This run uses the IHP SG13G2 PDK with a modified .lib file. The gates' delay, capacitance and power values were changed, so the results differ from those of the original IHP SG13G2. The other PDK files (.lef, .gds, wire RC) are unchanged.

File: config.mk
export PLATFORM = ihp-sg13g2
export DESIGN_NAME = alu_arbiter
export DESIGN_NICKNAME = d
export VERILOG_FILES = /design/src/rtl/alu_arbiter.sv
export SDC_FILE = /design/constraint.sdc
export NUM_CORES = 1
export LEC_CHECK = 0
export BUFFER_PORTS_ARGS = -buffer_cell sg13g2_buf_2
export CAP_MARGIN = 20
export CORE_MARGIN = 25
export CORE_UTILIZATION = 45
export CTS_CLUSTER_SIZE = 8
export DETAILED_ROUTE_END_ITERATION = 7
export LIB_FILES = /design/modified/sg13g2_stdcell_typ_1p20V_25C.lib
export PLACE_DENSITY = 0.88
export SYNTH_ARGS = -nofsm -noshare
export SYNTH_HDL_FRONTEND = slang
export SYNTH_SLANG_ARGS = --single-unit
File: constraint.sdc
create_clock -name clk_i -period 2.6 [get_ports clk_i]
set_clock_uncertainty 0.1 [all_clocks]
set_input_delay 0.26 -clock clk_i [delete_from_list [all_inputs] [get_ports clk_i]]
set_output_delay 0.26 -clock clk_i [all_outputs]
set_load 0.01 [all_outputs]
File: src/rtl/alu_arbiter.sv
// Round-robin arbiter sharing one combinational add/sub ALU between NUM_REQ requesters,
// with a one-entry valid/ready response stage. ALU_ARB_STATS_EN adds per-requester grant counters.
module alu_arbiter #(
    parameter  int unsigned SIZE    = 7,
    parameter  int unsigned NUM_REQ = 4,
    localparam int unsigned W       = SIZE + 1,
    localparam int unsigned IDW     = $clog2(NUM_REQ)
) (
    input  logic                 clk_i,
    input  logic                 rst_i,
    input  logic [NUM_REQ-1:0]   req_valid_i,
    output logic [NUM_REQ-1:0]   req_ready_o,
    input  logic [2*NUM_REQ-1:0] req_op_i,
    input  logic [W*NUM_REQ-1:0] req_a_i,
    input  logic [W*NUM_REQ-1:0] req_b_i,
    output logic [1:0]           alu_operator_o,
    output logic [W-1:0]         alu_operand_a_o,
    output logic [W-1:0]         alu_operand_b_o,
    input  logic [W-1:0]         alu_result_i,
    output logic                 resp_valid_o,
    input  logic                 resp_ready_i,
    output logic [IDW-1:0]       resp_id_o,
    output logic [W-1:0]         resp_result_o,
    output logic                 resp_err_o
`ifdef ALU_ARB_STATS_EN
    ,
    output logic [16*NUM_REQ-1:0] grant_cnt_o
`endif
);

    typedef enum logic {
        EMPTY = 1'b0,
        FULL  = 1'b1
    } state_e;

    state_e         state_q, state_d;
    logic [IDW-1:0] rr_q, rr_d;
    logic [IDW-1:0] resp_id_q, resp_id_d;
    logic [W-1:0]   resp_result_q, resp_result_d;
    logic           resp_err_q, resp_err_d;

    logic [1:0]     op_arr [NUM_REQ];
    logic [W-1:0]   a_arr  [NUM_REQ];
    logic [W-1:0]   b_arr  [NUM_REQ];

    logic           can_accept;
    logic           grant;
    logic           reserved;
    logic [IDW-1:0] win_id;
    logic [IDW-1:0] cand;

    // Split the flat request buses into per-requester fields
    always_comb begin
        for (int r = 0; r < NUM_REQ; r++) begin
            op_arr[r] = req_op_i[2*r +: 2];
            a_arr[r]  = req_a_i[W*r +: W];
            b_arr[r]  = req_b_i[W*r +: W];
        end
    end

    // Round-robin search: scan downward so the nearest index after rr_q wins
    always_comb begin
        grant      = 1'b0;
        win_id     = '0;
        cand       = '0;
        can_accept = (state_q == EMPTY) || resp_ready_i;
        for (int i = NUM_REQ; i >= 1; i--) begin
            cand = IDW'((32'(rr_q) + 32'(i)) % 32'(NUM_REQ));
            if (req_valid_i[cand]) begin
                grant  = 1'b1;
                win_id = cand;
            end
        end
        grant = grant && can_accept && !rst_i;
    end

    // Next state, ALU drive and response capture
    always_comb begin
        state_d         = state_q;
        rr_d            = rr_q;
        resp_id_d       = resp_id_q;
        resp_result_d   = resp_result_q;
        resp_err_d      = resp_err_q;
        req_ready_o     = '0;
        alu_operator_o  = 2'b00;
        alu_operand_a_o = '0;
        alu_operand_b_o = '0;
        reserved        = 1'b0;

        if (grant) begin
            reserved            = op_arr[win_id][1];
            req_ready_o[win_id] = 1'b1;
            alu_operator_o      = reserved ? 2'b00 : op_arr[win_id];
            alu_operand_a_o     = a_arr[win_id];
            alu_operand_b_o     = b_arr[win_id];
            resp_result_d       = reserved ? '0 : alu_result_i;
            resp_id_d           = win_id;
            resp_err_d          = reserved;
            rr_d                = win_id;
            state_d             = FULL;
        end else if ((state_q == FULL) && resp_ready_i) begin
            state_d = EMPTY;
        end
    end

    always_ff @(posedge clk_i) begin
        if (rst_i) begin
            state_q       <= EMPTY;
            rr_q          <= IDW'(NUM_REQ - 1);
            resp_id_q     <= '0;
            resp_result_q <= '0;
            resp_err_q    <= 1'b0;
        end else begin
            state_q       <= state_d;
            rr_q          <= rr_d;
            resp_id_q     <= resp_id_d;
            resp_result_q <= resp_result_d;
            resp_err_q    <= resp_err_d;
        end
    end

    assign resp_valid_o  = (state_q == FULL);
    assign resp_id_o     = resp_id_q;
    assign resp_result_o = resp_result_q;
    assign resp_err_o    = resp_err_q;

`ifdef ALU_ARB_STATS_EN
    logic [15:0] grant_cnt_q [NUM_REQ];
    logic [15:0] grant_cnt_d [NUM_REQ];

    // Saturating per-requester grant counters
    always_comb begin
        for (int r = 0; r < NUM_REQ; r++) begin
            grant_cnt_d[r] = grant_cnt_q[r];
            if (grant && (win_id == IDW'(r)) && (grant_cnt_q[r] != 16'hFFFF)) begin
                grant_cnt_d[r] = grant_cnt_q[r] + 16'd1;
            end
            grant_cnt_o[16*r +: 16] = grant_cnt_q[r];
        end
    end

    always_ff @(posedge clk_i) begin
        if (rst_i) begin
            for (int r = 0; r < NUM_REQ; r++) begin
                grant_cnt_q[r] <= '0;
            end
        end else begin
            grant_cnt_q <= grant_cnt_d;
        end
    end
`endif

endmodule

File: ihp-sg13g2_excerpts/config.mk
# Excerpt of ihp-sg13g2/config.mk
# A value set with ?= is a default, which the design's own settings replace.
export DONT_USE_CELLS += \
sg13g2_lgcp_1 \
sg13g2_sighold \
sg13g2_slgcp_1 \
sg13g2_dfrbp_2
export IO_PLACER_V ?= Metal2
export IO_PLACER_H ?= Metal3
export CORE_MARGIN ?= 17.5
export PLACE_DENSITY ?= 0.65
export MIN_ROUTING_LAYER    ?= Metal2
export MAX_ROUTING_LAYER    ?= Metal5
File: ihp-sg13g2_excerpts/tech.lef
# Excerpt of ihp-sg13g2/lef/sg13g2_tech.lef
LAYER Metal1
  TYPE ROUTING ;
  DIRECTION HORIZONTAL ;
  PITCH 0.42 ;
  WIDTH 0.16 ;
END Metal1
LAYER Metal2
  TYPE ROUTING ;
  DIRECTION VERTICAL ;
  PITCH 0.48 ;
  WIDTH 0.20 ;
END Metal2
LAYER Metal3
  TYPE ROUTING ;
  DIRECTION HORIZONTAL ;
  PITCH 0.42 ;
  WIDTH 0.20 ;
END Metal3
LAYER Metal4
  TYPE ROUTING ;
  DIRECTION VERTICAL ;
  PITCH 0.48 ;
  WIDTH 0.20 ;
END Metal4
LAYER Metal5
  TYPE ROUTING ;
  DIRECTION HORIZONTAL ;
  PITCH 0.42 ;
  WIDTH 0.20 ;
END Metal5
# Excerpt of ihp-sg13g2/lef/sg13g2_stdcell.lef
SITE CoreSite
  CLASS CORE ;
  SIZE 0.48 BY 3.78 ;
END CoreSite
File: ihp-sg13g2_excerpts/setRC.tcl
# Excerpt of ihp-sg13g2/setRC.tcl
# Resistance in kohm and capacitance in pF, per um of wire. Final timing uses extracted values instead.
set_layer_rc -layer Metal2 -resistance 2.53519E-03 -capacitance 1.69121E-04
set_layer_rc -layer Metal3 -resistance 1.54329E-03 -capacitance 1.82832E-04
set_layer_rc -layer Metal4 -resistance 6.31424E-04 -capacitance 1.66454E-04
set_layer_rc -layer Metal5 -resistance 6.84051E-04 -capacitance 8.57431E-05
set_wire_rc -signal -resistance 2.07259E-03 -capacitance 1.73072E-04
set_wire_rc -clock -resistance 2.48603E-03 -capacitance 1.44812E-04
File: ihp-sg13g2_excerpts/modified/cells.lib
/* Modified .lib (not the original IHP SG13G2 values) */
/* An excerpt, not the whole library; the values are the modified ones that the flow read. It holds,
   for a selection of cell families, the type with the most instances after synthesis (run 1). It
   also covers part of the worst setup path after synthesis (run 1). Delay tables are given for some
   arcs of that path, cut to the rows and columns near its slews and loads. Of an arc's conditions,
   only those that set its delay on the path are kept. The other tables are samples, cut to their
   first index points. Other cells, attributes and tables are omitted. */
/* /design/modified/sg13g2_stdcell_typ_1p20V_25C.lib (modified) */
library (sg13g2_stdcell_typ_1p20V_25C) {
  delay_model : table_lookup;
  capacitive_load_unit (1,pf);
  leakage_power_unit : "1pW";
  time_unit : "1ns";
  voltage_unit : "1V";
  nom_voltage : 1.2;
  power_lut_template (POWER_7x7ds1) {
    variable_1 : input_transition_time;
    variable_2 : total_output_net_capacitance;
  }
  lu_table_template (TIMING_DELAY_7x7ds1) {
    variable_1 : input_net_transition;
    variable_2 : total_output_net_capacitance;
  }
  power_lut_template (passive_POWER_7x1ds1) {
    variable_1 : input_transition_time;
  }
  cell (sg13g2_a21oi_1) {
    area : 9.072;
    cell_leakage_power : 116.767;
    pin (Y) {
      direction : "output";
      function : "!((A1*A2)+B1)";
      timing () {
        related_pin : "A1";
        timing_sense : negative_unate;
        timing_type : combinational;
        cell_rise (TIMING_DELAY_7x7ds1) {
          index_1 ("0.0186, 0.0966");
          index_2 ("0.001, 0.0234, 0.039");
          values ( \
            "0.0797473, 0.303795, 0.456851", \
            "0.123501, 0.358975, 0.512752" \
          );
        }
      }
    }
    pin (A1) {
      direction : "input";
      capacitance : 0.00352629;
    }
    pin (A2) {
      direction : "input";
      capacitance : 0.0035679;
    }
    pin (B1) {
      direction : "input";
      capacitance : 0.0033676;
    }
  }
  cell (sg13g2_and2_1) {
    area : 9.072;
    cell_leakage_power : 82.566;
    pin (X) {
      direction : "output";
      function : "(A*B)";
      timing () {
        related_pin : "B";
        timing_sense : positive_unate;
        timing_type : combinational;
        cell_fall (TIMING_DELAY_7x7ds1) {
          index_1 ("0.0186, 0.0966");
          index_2 ("0.001, 0.0234");
          values ( \
            "0.0872516, 0.16751", \
            "0.13826, 0.220124" \
          );
        }
      }
      internal_power () {
        related_pin : "B";
        rise_power (POWER_7x7ds1) {
          index_1 ("0.0186, 0.0966, 0.174");
          index_2 ("0.001, 0.0234, 0.039");
          values ( \
            "0.00715165, 0.00751999, 0.00752215", \
            "0.00692602, 0.00725576, 0.00734392", \
            "0.00688492, 0.00715978, 0.00719159" \
          );
        }
      }
    }
    pin (A) {
      direction : "input";
      capacitance : 0.00231373;
    }
    pin (B) {
      direction : "input";
      capacitance : 0.00230787;
    }
  }
  cell (sg13g2_buf_1) {
    area : 7.2576;
    cell_leakage_power : 138.999;
    pin (X) {
      direction : "output";
      function : "A";
    }
    pin (A) {
      direction : "input";
      capacitance : 0.0026029;
    }
  }
  cell (sg13g2_buf_8) {
    area : 23.5872;
    pin (X) {
      direction : "output";
      function : "A";
      timing () {
        related_pin : "A";
        timing_sense : positive_unate;
        timing_type : combinational;
        cell_rise (TIMING_DELAY_7x7ds1) {
          index_1 ("0.0186, 0.0966");
          index_2 ("0.001, 0.1872");
          values ( \
            "0.0737489, 0.169899", \
            "0.123656, 0.221357" \
          );
        }
      }
    }
    pin (A) {
      direction : "input";
      capacitance : 0.00985065;
    }
  }
  cell (sg13g2_dfrbpq_1) {
    area : 48.9888;
    cell_leakage_power : 336.941;
    pin (Q) {
      direction : "output";
      function : "IQ";
      timing () {
        related_pin : "CLK";
        timing_sense : non_unate;
        timing_type : rising_edge;
        cell_rise (TIMING_DELAY_7x7ds1) {
          index_1 ("0.0186, 0.0966, 0.174");
          index_2 ("0.001, 0.0234, 0.039");
          values ( \
            "0.168817, 0.23928, 0.286062", \
            "0.209394, 0.280478, 0.327385", \
            "0.237116, 0.30807, 0.354965" \
          );
        }
      }
    }
    pin (CLK) {
      direction : "input";
      capacitance : 0.0034898;
      internal_power () {
        rise_power (passive_POWER_7x1ds1) {
          index_1 ("0.0186, 0.0966");
          values ( \
            "0.0153551, 0.0148181" \
          );
        }
      }
    }
    pin (D) {
      direction : "input";
      capacitance : 0.00178872;
    }
    pin (RESET_B) {
      direction : "input";
      capacitance : 0.00640919;
    }
    ff (IQ,IQN) {
      clear : "RESET_B'";
      clocked_on : "CLK";
      next_state : "D";
    }
  }
  cell (sg13g2_inv_1) {
    area : 5.4432;
    cell_leakage_power : 51.0326;
    pin (Y) {
      direction : "output";
      function : "!(A)";
      timing () {
        related_pin : "A";
        timing_sense : negative_unate;
        timing_type : combinational;
        cell_rise (TIMING_DELAY_7x7ds1) {
          index_1 ("0.0186, 0.0966");
          index_2 ("0.001, 0.0234");
          values ( \
            "0.0187139, 0.0772562", \
            "0.0362484, 0.115915" \
          );
        }
      }
    }
    pin (A) {
      direction : "input";
      capacitance : 0.00312552;
    }
  }
  cell (sg13g2_mux4_1) {
    area : 38.1024;
    cell_leakage_power : 474.275;
    pin (X) {
      direction : "output";
      function : "(A0*(!S0*!S1))+(A1*(S0*!S1))+(A2*(!S0*S1))+(A3*(S0*S1))";
      timing () {
        related_pin : "S0";
        timing_sense : negative_unate;
        timing_type : combinational;
        when : "(A2 * !A3 * S1)";
        cell_fall (TIMING_DELAY_7x7ds1) {
          index_1 ("0.0186, 0.0966");
          index_2 ("0.001, 0.0234, 0.039");
          values ( \
            "0.286407, 0.405395, 0.464527", \
            "0.344609, 0.46339, 0.522681" \
          );
        }
      }
      internal_power () {
        related_pin : "S1";
        rise_power (POWER_7x7ds1) {
          index_1 ("0.0186, 0.0966");
          index_2 ("0.001, 0.0234, 0.039");
          values ( \
            "0.00721338, 0.0075036, 0.00754793", \
            "0.00749797, 0.0078495, 0.00787259" \
          );
        }
      }
    }
    pin (A0) {
      direction : "input";
      capacitance : 0.00317194;
    }
    pin (A1) {
      direction : "input";
      capacitance : 0.0031461;
    }
    pin (A2) {
      direction : "input";
      capacitance : 0.0031704;
    }
    pin (A3) {
      direction : "input";
      capacitance : 0.0032408;
    }
    pin (S0) {
      direction : "input";
      capacitance : 0.00940361;
    }
    pin (S1) {
      direction : "input";
      capacitance : 0.00572058;
    }
  }
  cell (sg13g2_nand2_1) {
    area : 7.2576;
    cell_leakage_power : 97.4947;
    pin (Y) {
      direction : "output";
      function : "!(A*B)";
      timing () {
        related_pin : "A";
        timing_sense : negative_unate;
        timing_type : combinational;
        cell_rise (TIMING_DELAY_7x7ds1) {
          index_1 ("0.0186, 0.0966, 0.174");
          index_2 ("0.001, 0.0234");
          values ( \
            "0.0297606, 0.113787", \
            "0.0572543, 0.169662", \
            "0.0709749, 0.213933" \
          );
        }
      }
    }
    pin (A) {
      direction : "input";
      capacitance : 0.00256848;
    }
    pin (B) {
      direction : "input";
      capacitance : 0.00265053;
    }
  }
  cell (sg13g2_nor2_1) {
    area : 7.2576;
    cell_leakage_power : 50.5833;
    pin (Y) {
      direction : "output";
      function : "!(A+B)";
    }
    pin (A) {
      direction : "input";
      capacitance : 0.00386166;
    }
    pin (B) {
      direction : "input";
      capacitance : 0.00370721;
    }
  }
  cell (sg13g2_nor2b_1) {
    area : 9.072;
    pin (Y) {
      direction : "output";
      function : "!(A+!B_N)";
      timing () {
        related_pin : "B_N";
        timing_sense : positive_unate;
        timing_type : combinational;
        cell_fall (TIMING_DELAY_7x7ds1) {
          index_1 ("0.0186, 0.0966");
          index_2 ("0.001, 0.0234, 0.039");
          values ( \
            "0.0836788, 0.160345, 0.210039", \
            "0.1311, 0.209443, 0.259248" \
          );
        }
      }
    }
    pin (A) {
      direction : "input";
      capacitance : 0.00371282;
    }
    pin (B_N) {
      direction : "input";
      capacitance : 0.00287773;
    }
  }
  cell (sg13g2_o21ai_1) {
    area : 9.072;
    cell_leakage_power : 144.37;
    pin (Y) {
      direction : "output";
      function : "!((A1+A2)*B1)";
      timing () {
        related_pin : "A1";
        timing_sense : negative_unate;
        timing_type : combinational;
        cell_rise (TIMING_DELAY_7x7ds1) {
          index_1 ("0.0186, 0.0966");
          index_2 ("0.001, 0.0234");
          values ( \
            "0.108952, 0.364512", \
            "0.155418, 0.417332" \
          );
        }
      }
    }
    pin (A1) {
      direction : "input";
      capacitance : 0.00310183;
    }
    pin (A2) {
      direction : "input";
      capacitance : 0.00307335;
    }
    pin (B1) {
      direction : "input";
      capacitance : 0.00295286;
    }
  }
  cell (sg13g2_or4_2) {
    area : 16.3296;
    cell_leakage_power : 151.376;
    pin (X) {
      direction : "output";
      function : "(A+B+C+D)";
      timing () {
        related_pin : "A";
        timing_sense : positive_unate;
        timing_type : combinational;
        cell_rise (TIMING_DELAY_7x7ds1) {
          index_1 ("0.0186, 0.0966, 0.174");
          index_2 ("0.001, 0.0468, 0.078");
          values ( \
            "0.131338, 0.25914, 0.334101", \
            "0.208037, 0.336261, 0.41116", \
            "0.263872, 0.395139, 0.469553" \
          );
        }
      }
    }
    pin (A) {
      direction : "input";
      capacitance : 0.00285039;
    }
    pin (B) {
      direction : "input";
      capacitance : 0.00276959;
    }
    pin (C) {
      direction : "input";
      capacitance : 0.00273449;
    }
    pin (D) {
      direction : "input";
      capacitance : 0.00263965;
    }
  }
  cell (sg13g2_tiehi) {
    area : 7.2576;
    cell_leakage_power : 68.518;
    pin (L_HI) {
      direction : "output";
      function : "1";
    }
  }
}
# results with the modified .lib
# == Yosys cells after proc, flatten, opt, wreduce, memory -nomap -nowiden ==
# Index checks and enable logic that the tools add are counted.
# op_classes
n_addsub,4
order_cmp,7
mux,35
n_bitwise,2
n_reduce_logical,7
# op_table
op,count
$mux W8,7
$bmux W8 S2,2
$lt A2 B3 Y1 const B,5
$mux W1,13
$mux W2,6
$bmux W1 S2,4
$add A2 B1 Y2 const B,2
$add A2 B2 Y2 const B,2
$bmux W2 S2,1
$logic_and A1 B1 Y1,4
$mux W4,1
$ge A3 B3 Y1 const B,1
$not A2 Y3,1
$demux W1 S2,1
$ge A2 B1 Y1 const B,1
$reduce_bool A2 Y1,1
$logic_not A1 Y1,1
$logic_or A1 B1 Y1,1
$not A1 Y1,1
# word_totals
regBits,14
in_bits,87
out_inout_bits,34
elab_cells,60

# == Logic depth before layout (Yosys ltp) ==
# Gate-level depths: netlist (run 1).
# logic_depth
depth_word,13
depth_mapped,8
depth_no_buf,6

# == Worst setup path after synthesis (run 1) ==
# No wires, ideal clock.
# synth_path
path_kind,input to output
from,input port req_valid_i[3]
to,output port alu_operand_a_o[1]
arrival_ns,1.590
required_time_ns,2.240
slack_ns,0.650
stages,7
n_path_buf,2
path_cell_list,nor2b_1 -> o21ai_1 -> and3_1 -> buf_8 -> buf_8 -> mux4_1 -> and2_1
# synth_between
elab_chain_cells,11
word_cells_on_any_way,23
classes_between,mux (20); bitwise (1); reduce/logical (2)
# synth_lines
element,line,text
from (decl),11,"input logic [NUM_REQ-1:0] req_valid_i,"
$bmux W1 S2,69,if (req_valid_i[cand]) begin
$mux W1 (implied by the code),69,
$mux W2 (4 in series),69,
$not A2 Y3 (implied by the code),94,alu_operand_a_o = a_arr[win_id];
$bmux W8 S2,94,
$mux W8 (implied by the code) (2 in series),94,
$mux W8 *,90,if (grant) begin
to (decl),17,"output logic [W-1:0] alu_operand_a_o,"
# Every way passes the cells marked *; elsewhere a longest branch is shown, timed or not. The select of a mux whose other input is x is not followed.

# == Worst setup path after layout (run 1) ==
# layout_path
from,register rr_q[0]
to,output port alu_operand_b_o[7]
# layout_between
elab_chain_cells,12
word_cells_on_any_way,27
classes_between,add/sub (4); mux (20); bitwise (1); reduce/logical (2)
# layout_lines
element,line,text
from (decl),37,"logic [IDW-1:0] rr_q, rr_d;"
from (signal assigned),109,rr_q <= IDW'(NUM_REQ - 1);
from (signal assigned),115,rr_q <= rr_d;
$add A2 B1 Y2,68,cand = IDW'((32'(rr_q) + 32'(i)) % 32'(NUM_REQ));
$bmux W1 S2,69,
$mux W1 (implied by the code),69,
$mux W2 (4 in series),69,
$not A2 Y3 (implied by the code),95,alu_operand_b_o = b_arr[win_id];
$bmux W8 S2,95,
$mux W8 (implied by the code) (2 in series),95,
$mux W8 *,90,
to (decl),18,"output logic [W-1:0] alu_operand_b_o,"
# Marked as above.

# == Use of the excerpt's cells after synthesis (run 1) ==
# synth_cell_usage
lib_cell,count,area_um2
mux4_1,17,647.7
and2_1,17,154.2
nand2_1,16,116.1
dfrbpq_1,14,685.8
o21ai_1,14,127.0
inv_1,12,65.3
nor2_1,8,58.1
a21oi_1,6,54.4
nor2b_1,3,27.2
buf_1,3,21.8
buf_8,2,47.2
or4_2,1,16.3
tiehi,1,7.3
other types (16),19,259.4
total,133,2287.9

# == Cell delays on the worst setup path before layout (run 1) ==
# No wires, ideal clock.
# synth_launch
path_kind,input to output
input_arrival_ns,0.2600
# synth_arcs
lib_cell,arc,edges,input_transition_ns,fanout,load_pF,arc_delay_ns
nor2b_1,B_N to Y,fall to fall,0.0000,2,0.0069,0.0925
o21ai_1,A1 to Y,fall to rise,0.0496,3,0.0087,0.2164
and3_1,B to X,rise to rise,0.2005,1,0.0100,0.2697
buf_8,A to X,rise to rise,0.0888,4,0.0399,0.1391
buf_8,A to X,rise to rise,0.0476,10,0.0809,0.1338
mux4_1,S0 to X,rise to fall,0.0712,1,0.0023,0.3324
and2_1,B to X,fall to fall,0.0593,1,0.0100,0.1464
# synth_path_end
arrival_ns,1.5902
required_time_ns,2.2400
slack_ns,0.6498

# results with the modified .lib
==> results of run 1 <==
-- critical path: stages (launching register included) --
cell	delay, ns
dfrbpq_1	0.23
nand2b_1	0.13
a21o_1	0.24
and3_1	0.23
buf_4	0.21
buf_8	0.17
mux4_1	0.35
and2_1	0.14
buf_2	0.12
-- power groups by stage --
stage                     sequential (µW)  clock [µW]  combinational, µW
final                                 440         105                305
after global routing                  442         117                327
after CTS                             440         108                303
after detailed placement              448           0                303
after global placement                447           0                297
after floorplan                       450           0                188
-- worst max path at each step --
stage,start,depth (start not counted),to,slack [ns]
2_1_floorplan,req_valid_i[3],7,alu_operand_a_o[1],0.65
3_3_place_gp,req_valid_i[3],9,alu_operand_a_o[0],0.24
3_5_place_dp,req_valid_i[3],9,alu_operand_b_o[7],0.17
4_1_cts,rr_q[0],8,alu_operand_b_o[7],0.10
5_1_grt,rr_q[0],8,alu_operand_b_o[7],0.02
6_report,rr_q[0],8,alu_operand_b_o[7],0.18
-- area by class of cell --
cell class	count	share of cell area [%]
multi-input combinational	97	39.8
timing repair buffer	130	34.2
inverter	12	1.88
sequential	14	19.7
clock buffer	3	1.25
tie	15	3.13
-- what timing repair did --
item	in CTS	in global routing
setup buffers	0	1
setup endpoints to repair	0	8
resized for setup	0	2
hold buffers	0	0
-- per-layer routing --
metal / vias to the layer above / track usage, % / part of all wire (%)
Metal5: - / 0 / 0
Metal4: 0 / 0 / 1.1
Metal3: 15 / 12.4 / 47
Metal2: 594 / 17.6 / 52
Metal1: 758 / - / -
-- state kept, by name, summed over array words and instances, names as in the netlist --
register,count
resp_id_o,2
resp_result_o,8
rr_q,2
resp_valid_o,1
resp_err_o,1
-- placed cells by master (no fill, tap or decap), types with 2 or more instances in the layout --
master,count
buf_4,4
buf_2,122
nand2_1,16
nor3_1,2
tiehi,14
nand2b_1,2
a21oi_1,6
o21ai_1,14
inv_1,12
dfrbpq_1,14
nor2_1,8
and2_1,17
nor2b_1,3
mux4_1,17
buf_1,6
nor4_2,2
-- per-stage QoR --
step | instances | setup WS (ns) | hold slack, ns | area [µm²]
finish | 271 | 0.182 | 0.143 | 3480
global route | 271 | 0.0248 | 0.136 | 3480
CTS | 270 | 0.101 | 0.138 | 3460
detailed placement | 267 | 0.170 | 0.243 | 3420
global placement | 267 | 0.237 | 0.236 | 3420
floorplan | 146 | 0.650 | 0.232 | 2380
-- cells by family after synthesis --
group | Yosys count
compound gates | 23
buf+inv | 20
flops | 14
mux | 17
other cells | 2
simple gates | 57
==> flow_metrics.tcl, run 1 <==
set metrics [dict create \
    synth-xor-area-share_pct 0 \
    core_area_um2 4800 \
    synth_cells 133 \
    period_share_pct 93.0 \
    synth_area_per_cell_um2 17.2 \
    synth_top_cell_by_area "dfrbpq_1" \
    multiInputGateArea_um2 1380 \
    p_leak_uw 0.121 \
    yosys.cell_types.count 29 \
    taps 0 \
    yosys.area_share.simple_pct 22.6 \
    ir_drop_v 0.00139 \
    ys.flop_type "dfrbpq_1" \
    antenna_found_initial 0 \
    slew_headroom_pct 82.0 \
    n_fill_cell 238 \
    post-route-min-period_ns 2.42 \
    dpl.hpwl_um 7350 \
    wl_per_cell_um 30.0 \
    ff2ff_path_depth 7 \
    rr_startpoint "resp_valid_o" \
    area_growth_pct 51.9 \
    fin_util_pct 72.4 \
    io_pins 121 \
    synth_mux_area_share_pct 28.3 \
    dieArea_um2 14700 \
    setup-violations-final 0 \
    cts.sinks 14 \
    numPortBuffers 119 \
    grt_usage_pct 7.35 \
    wl_metal3_um 3840 \
    vias_per_cell 5.04 \
    r2r_setup_slack_ns 0.41 \
    grt_pass1_vias 1413 \
    yosys-top-cells-count "and2_1, mux4_1, nand2_1, dfrbpq_1, o21ai_1" \
    drive_above_1_share_pct 49.4 \
    tritoncts "built" \
    gp_congestion 0.610 \
    yosys_register_bits 14 \
    hold_end "resp_result_o[5]" \
    ys_seq_area_share_pct 30.0 \
    sw_frac_of_total_pct 20.1 \
    clkTransAtPathRegs_ns 0.07 \
    clock_latency_ns 0.24 \
    fin_nets 360 \
    ff_latch_area_um2 686 \
    synth_compound_gate_area_share_pct 9.59 \
    p_clk_share_pct 12.3 \
    yosys_warnings 1 \
    hp-class "in -> reg" \
    combPwrFrac_pct 35.9 \
    run_status "complete, no violations" \
    endpoint_kind "output port" \
    grt_setup_unrepaired "no" \
    drcViolationCount 0 \
    cts_buffers 3 \
    pwr-share-seq_pct 51.8 \
    firstDrtPassIters 4 \
    via_count 1367 \
    ant_nets 0 \
    drt_iter0_drc 86 \
    cp_data_required_time_ns 2.24 \
    cp_data_arrival_time_ns 2.06 \
    metal2_length_um 4200 \
    grt_overflow 0 \
    clockBufferDepth 2 \
    fmax_mhz 414 \
    grt_max_degree 9 \
    internal_power_uw 679 \
    drv_cap 0 \
    synth_comb_area_leader "multiplexers" \
    tightest_slew_ns 0.452 \
    die_x_um 121 \
    rows 18 \
    drv_fanout 0 \
    htreeDepth 1 \
    grt_pass1_wl_um 11100 \
    hold_viol 0 \
    hp-start "alu_result_i[5]" \
    fin_setup_tns_ns 0 \
    num_antenna_cells 0 \
    powerDensity_nw_per_um2 245 \
    wl_metal4_um 87 \
    synth.cell_area_um2 2290 \
    initial_core_util_pct 47.7 \
    die_h_um 121 \
    p_sw_uw 171 \
    slew_viol_final 0 \
    crit_type "reg -> out" \
    cp_max_fo 7 \
    drt-total-wl_um 8120 \
    total_power_uw 850 \
    cp-start-kind "flip-flop" \
    worstReg2RegEnd "resp_result_o[0]" \
    synth_top_area_share_pct 30.0 \
    cts-root-buf "buf_4" \
    synthTopCellsByArea "dfrbpq_1, mux4_1, and2_1, o21ai_1, nand2_1" \
    holdPathStages 3 \
]
(Power assumes the default switching activity.)
==> run 2, diff against run 1 <==
--- a/config.mk
+++ b/config.mk
@@ -8,11 +8,11 @@
 export BUFFER_PORTS_ARGS = -buffer_cell sg13g2_buf_2
 export CAP_MARGIN = 20
 export CORE_MARGIN = 25
-export CORE_UTILIZATION = 45
+export CORE_UTILIZATION = 41
 export CTS_CLUSTER_SIZE = 8
 export DETAILED_ROUTE_END_ITERATION = 7
 export LIB_FILES = /design/modified/sg13g2_stdcell_typ_1p20V_25C.lib
-export PLACE_DENSITY = 0.88
+export PLACE_DENSITY = 0.81
 export SYNTH_ARGS = -nofsm -noshare
 export SYNTH_HDL_FRONTEND = slang
 export SYNTH_SLANG_ARGS = --single-unit
==> constraint.sdc (replaced) <==
create_clock -name clk_i -period 2.52 [get_ports clk_i]
set_clock_uncertainty 0.1 [all_clocks]
set_input_delay 0.252 -clock clk_i [delete_from_list [all_inputs] [get_ports clk_i]]
set_output_delay 0.252 -clock clk_i [all_outputs]
set_load 0.01 [all_outputs]
# results with the modified .lib
==> flow_metrics.tcl, run 2 (synthesis results as in run 1) <==
set metrics [dict create \
    run_status "complete, no violations" \
    largest_reg_flops 8 \
    p_leak_uw 0.151 \
    holdPathStages 3 \
    grt_overflow 0 \
    antenna_found_initial 0 \
    cp-start-kind "flip-flop" \
    hold_viol 0 \
    clock_latency_ns 0.24 \
    use_metal4_pct 0.237 \
    rr_startpoint "rr_q[0]" \
    cts-root-buf "buf_4" \
    drive_above_1_share_pct 48.7 \
    dpl.hpwl_um 7480 \
    ff2ff_path_depth 9 \
    cts.sinks 14 \
    via_count 1401 \
    placed_cells 269 \
    slew_viol_final 0 \
    mostFrequentLayoutCells "buf_2, mux4_1, and2_1" \
    post-route-min-period_ns 2.40 \
    firstDrtPassIters 4 \
    cts_buffers 3 \
    grt_pass1_wl_um 11700 \
    powerDensity_nw_per_um2 251 \
    cp_data_arrival_time_ns 2.05 \
    initial_core_util_pct 43.1 \
    fin_nets 368 \
    vias_per_cell 5.02 \
    core_area_um2 5310 \
    mostFrequentLayoutCell "buf_2" \
    setup-violations-final 0 \
    endpoint_kind "output port" \
    ant_nets 0 \
    drv_fanout 0 \
    period_share_pct 95.2 \
    grt_max_degree 9 \
    gp_congestion 0.618 \
    area_growth_pct 55.3 \
    die_h_um 125 \
    fmax_mhz 417 \
    drt_iter0_drc 113 \
    top_usage_layer "Metal2" \
    num_antenna_cells 0 \
    drcViolationCount 0 \
    slew_headroom_pct 82.0 \
    postLayoutCellArea_um2 3550 \
    hp-start "alu_result_i[6]" \
    clkTransAtPathRegs_ns 0.07 \
    rows 19 \
    drt-total-wl_um 8260 \
    drv_cap 0 \
    grt_use_metal2_pct 16.3 \
    taps 0 \
    tritoncts "built" \
    grt_usage_pct 6.98 \
    n_fill_cell 289 \
    place_area_um2 3440 \
    grt_pass1_vias 1521 \
    numPortBuffers 119 \
    dieArea_um2 15600 \
    hp-class "in -> reg" \
    cp_max_fo 7 \
    crit_type "reg -> out" \
    clockBufferDepth 2 \
    cp_data_required_time_ns 2.17 \
    die_x_um 125 \
    final_cells 279 \
    fin_util_pct 66.9 \
    tightest_slew_ns 0.450 \
    htreeDepth 1 \
    worstReg2RegEnd "resp_result_o[7]" \
    hold_end "resp_result_o[6]" \
    ir_drop_v 0.00182 \
    grt_util_metal3_pct 11.9 \
    wl_per_cell_um 29.6 \
    r2r_setup_slack_ns 0.20 \
    io_pins 121 \
]
## run 2: per-stage QoR
step | hold WS (ns) | setup slack [ns] | setup TNS (ns) | total power (µW)
after floorplan | 0.224 | 0.586 | 0 | 658
after global placement | 0.239 | 0.127 | 0 | 771
after detailed placement | 0.243 | 0.0636 | 0 | 778
after CTS | 0.135 | 0.0228 | 0 | 886
after global routing | 0.148 | -0.0341 | -0.0678 | 925
final | 0.139 | 0.121 | 0 | 892
## run 2: power breakdown
group	internal (µW)	total, µW	switching [µW]
combinational	204	328	124
clock	60.3	110	49.6
sequential	447	454	7.50
## run 2: repair_timing
item	CTS	global route
hold buffers	0	0
setup endpoints to repair	8	13
setup buffers	0	7
gates resized for setup	2	1
pin swaps	0	4
## run 2: layer usage
layer	routed length [µm]	share of wire, %
Metal2	4110	50
Metal3	4000	48
Metal4	153	1.9
Metal5	0	0
## run 2: layout make-up
cell class              instances  area (µm²)  area share [%]
multi-input cells              97        1390            39.1
flip-flops and latches         14         686            19.3
repair buffers                138        1260            35.5
clock buffers                   3        43.5            1.23
tie cells                      15         109            3.06
inverters                      12        65.3            1.84
## run 2: worst max-delay path by stage
stage	startpoint	endpoint	depth (start not counted)
final	rr_q[0]	alu_operand_a_o[6]	7
after global routing	rr_q[0]	alu_operand_a_o[5]	7
after CTS	rr_q[0]	alu_operand_a_o[2]	8
after detailed placement	req_valid_i[3]	alu_operand_a_o[2]	8
after global placement	req_valid_i[3]	alu_operand_b_o[2]	8
after floorplan	req_valid_i[3]	alu_operand_a_o[1]	7
## run 2: worst max-delay path, cell delays in order, from the launching register on
cell and delay [ns]:
dfrbpq_1 0.24, nand2b_1 0.13, a21o_1 0.25, and3_2 0.34, buf_1 0.23, mux4_1 0.38, and2_1 0.12, buf_2 0.12
==> run 3, diff against run 2 <==
--- a/config.mk
+++ b/config.mk
@@ -12,6 +12,7 @@
 export CTS_CLUSTER_SIZE = 8
 export DETAILED_ROUTE_END_ITERATION = 7
 export LIB_FILES = /design/modified/sg13g2_stdcell_typ_1p20V_25C.lib
+export MAX_ROUTING_LAYER = Metal4
 export PLACE_DENSITY = 0.81
 export SYNTH_ARGS = -nofsm -noshare
 export SYNTH_HDL_FRONTEND = slang
==> constraint.sdc (replaced) <==
create_clock -name clk_i -period 2.52 [get_ports clk_i]
set_clock_uncertainty 0.1 [all_clocks]
set_input_delay 0 -clock clk_i [delete_from_list [all_inputs] [get_ports clk_i]]
set_output_delay 0 -clock clk_i [all_outputs]
set_load 0.01 [all_outputs]
# results with the modified .lib
==> flow_metrics.tcl, run 3 (synthesis results as in run 1) <==
set metrics [dict create \
    die_x_um 125 \
    post-route-min-period_ns 2.36 \
    drcViolationCount 0 \
    cts-root-buf "buf_4" \
    endpoint_kind "output port" \
    initial_core_util_pct 43.1 \
    tightest_slew_ns 0.419 \
    drive_above_1_share_pct 47.9 \
    grt_pass1_wl_um 11900 \
    powerDensity_nw_per_um2 245 \
    cp-start-kind "flip-flop" \
    core_area_um2 5310 \
    worstReg2RegEnd "resp_result_o[2]" \
    cts.sinks 14 \
    drv_fanout 0 \
    crit_chain "nor2b_1, o21ai_1, and3_2, buf_2, buf_4, mux4_1, and2_1, buf_2" \
    taps 0 \
    tritoncts "built" \
    metal2_length_um 4090 \
    hold_viol 0 \
    gp_congestion 0.791 \
    fmax_mhz 424 \
    drv_cap 0 \
    grt_overflow 0 \
    antenna_found_initial 0 \
    slowest_delay_ns 0.37 \
    cp_data_required_time_ns 2.42 \
    vias_per_cell 4.98 \
    grt_max_degree 9 \
    via_count 1404 \
    n_fill_cell 269 \
    fin_setup_tns_ns 0 \
    rr_startpoint "rr_q[0]" \
    worst_path_most_repeated_cell "buf_2" \
    drt-total-wl_um 8260 \
    period_share_pct 93.7 \
    p_leak_uw 0.150 \
    mostFrequentLayoutCells "buf_2, mux4_1, and2_1" \
    run_status "complete, no violations" \
    fin_util_pct 68.5 \
    num_antenna_cells 0 \
    setup-violations-final 0 \
    drt_iter0_drc 87 \
    grt_pass1_vias 1535 \
    largest_reg_flops 8 \
    hp-class "in -> reg" \
    dieArea_um2 15600 \
    pre_cts_slack_ns 0.212 \
    io_pins 121 \
    final_cells 282 \
    worst_hold_slack_ns 0.163 \
    clkTransAtPathRegs_ns 0.07 \
    cts_buffers 3 \
    wl_metal4_um 141 \
    wl_metal3_um 4030 \
    cp_max_fo 7 \
    ff2ff_path_depth 8 \
    crit_type "reg -> out" \
    die_h_um 125 \
    placed_cells 267 \
    htreeDepth 1 \
    multiInputGateArea_um2 1380 \
    grt_usage_pct 9.82 \
    wl_per_cell_um 29.3 \
    ir_drop_v 0.00185 \
    rows 19 \
    grt_setup_unrepaired "no" \
    slew_viol_final 0 \
    ant_nets 0 \
    crit_slowest_cell "mux4_1" \
    mostFrequentLayoutCell "buf_2" \
    dpl.hpwl_um 7210 \
    clock_latency_ns 0.25 \
    area_growth_pct 59.0 \
    clockBufferDepth 2 \
    r2r_setup_slack_ns 0.37 \
    timing.final.ws_setup_ns 0.160 \
    crit_path_end "alu_operand_b_o[4]" \
    ff_latch_area_um2 686 \
    firstDrtPassIters 4 \
    fin_nets 371 \
    slew_headroom_pct 83.3 \
    cp_data_arrival_time_ns 2.26 \
    numPortBuffers 119 \
    critPathLaunch "rr_q[0]" \
]
[run 3: cell count changes in the layout (fill, tap and decap cells not counted)]
| cell | before | now |
|---|---|---|
| dlygate4sd3_1 | 0 | 10 |
| nor2_2 | 2 | 1 |
| buf_8 | 2 | 0 |
| nor2_1 | 7 | 8 |
| buf_1 | 14 | 7 |
| buf_4 | 4 | 5 |
| buf_2 | 121 | 122 |
[run 3: worst max-delay path: cells and delay by family, from the launching register on]
family          cells  cell delay [ns]
compound gates      1             0.26
buf+inv             3             0.59
flops               1             0.24
simple gates        3             0.55
mux                 1             0.37
[run 3: what timing repair did]
| action | CTS | global route |
|---|---|---|
| endpoints found under the hold margin | 10 | 0 |
| hold buffers | 10 | 0 |
| setup endpoints to repair | 7 | 13 |
| pin swaps | 0 | 1 |
| setup buffers | 0 | 2 |
| gates resized for setup | 2 | 3 |
[run 3: power breakdown]
group	switching [µW]	internal [µW]
Combinational	121	204
Sequential	7.44	446
Clock	52.5	60.4
[run 3: cell type report]
cell class                 count  area share [%]
tie                           15            2.99
timing repair buffer         141            37.1
multi-input combinational     97            38.1
sequential                    14            18.9
clock buffer                   3            1.20
inverter                      12            1.80
[run 3: per-layer routing]
layer / up-vias / GRT usage [%] / part of all wire [%]
Metal1: 778 / - / -
Metal2: 598 / 16.3 / 49
Metal3: 28 / 12.4 / 49
Metal4: 0 / 0 / 1.7
Metal5: - / - / 0
[run 3: worst min path at each step]
stage                               start          endpoint  slack [ns]  cells past startpoint
after floorplan                     rst_i      resp_id_o[1]       -0.03                      1
after global placement    alu_result_i[6]  resp_result_o[6]        0.15                      3
after detailed placement  alu_result_i[6]  resp_result_o[6]        0.15                      3
after CTS                     req_op_i[7]        resp_err_o        0.16                      4
after global routing          req_op_i[7]        resp_err_o        0.21                      4
final                         req_op_i[7]        resp_err_o        0.16                      4
[run 3: per-stage QoR]
| step | cell area, µm² | power [µW] |
|---|---|---|
| CTS | 3620 | 891 |
| global route | 3640 | 929 |
| detailed placement | 3410 | 769 |
| global placement | 3410 | 766 |
| floorplan | 2380 | 658 |
| finish | 3640 | 892 |
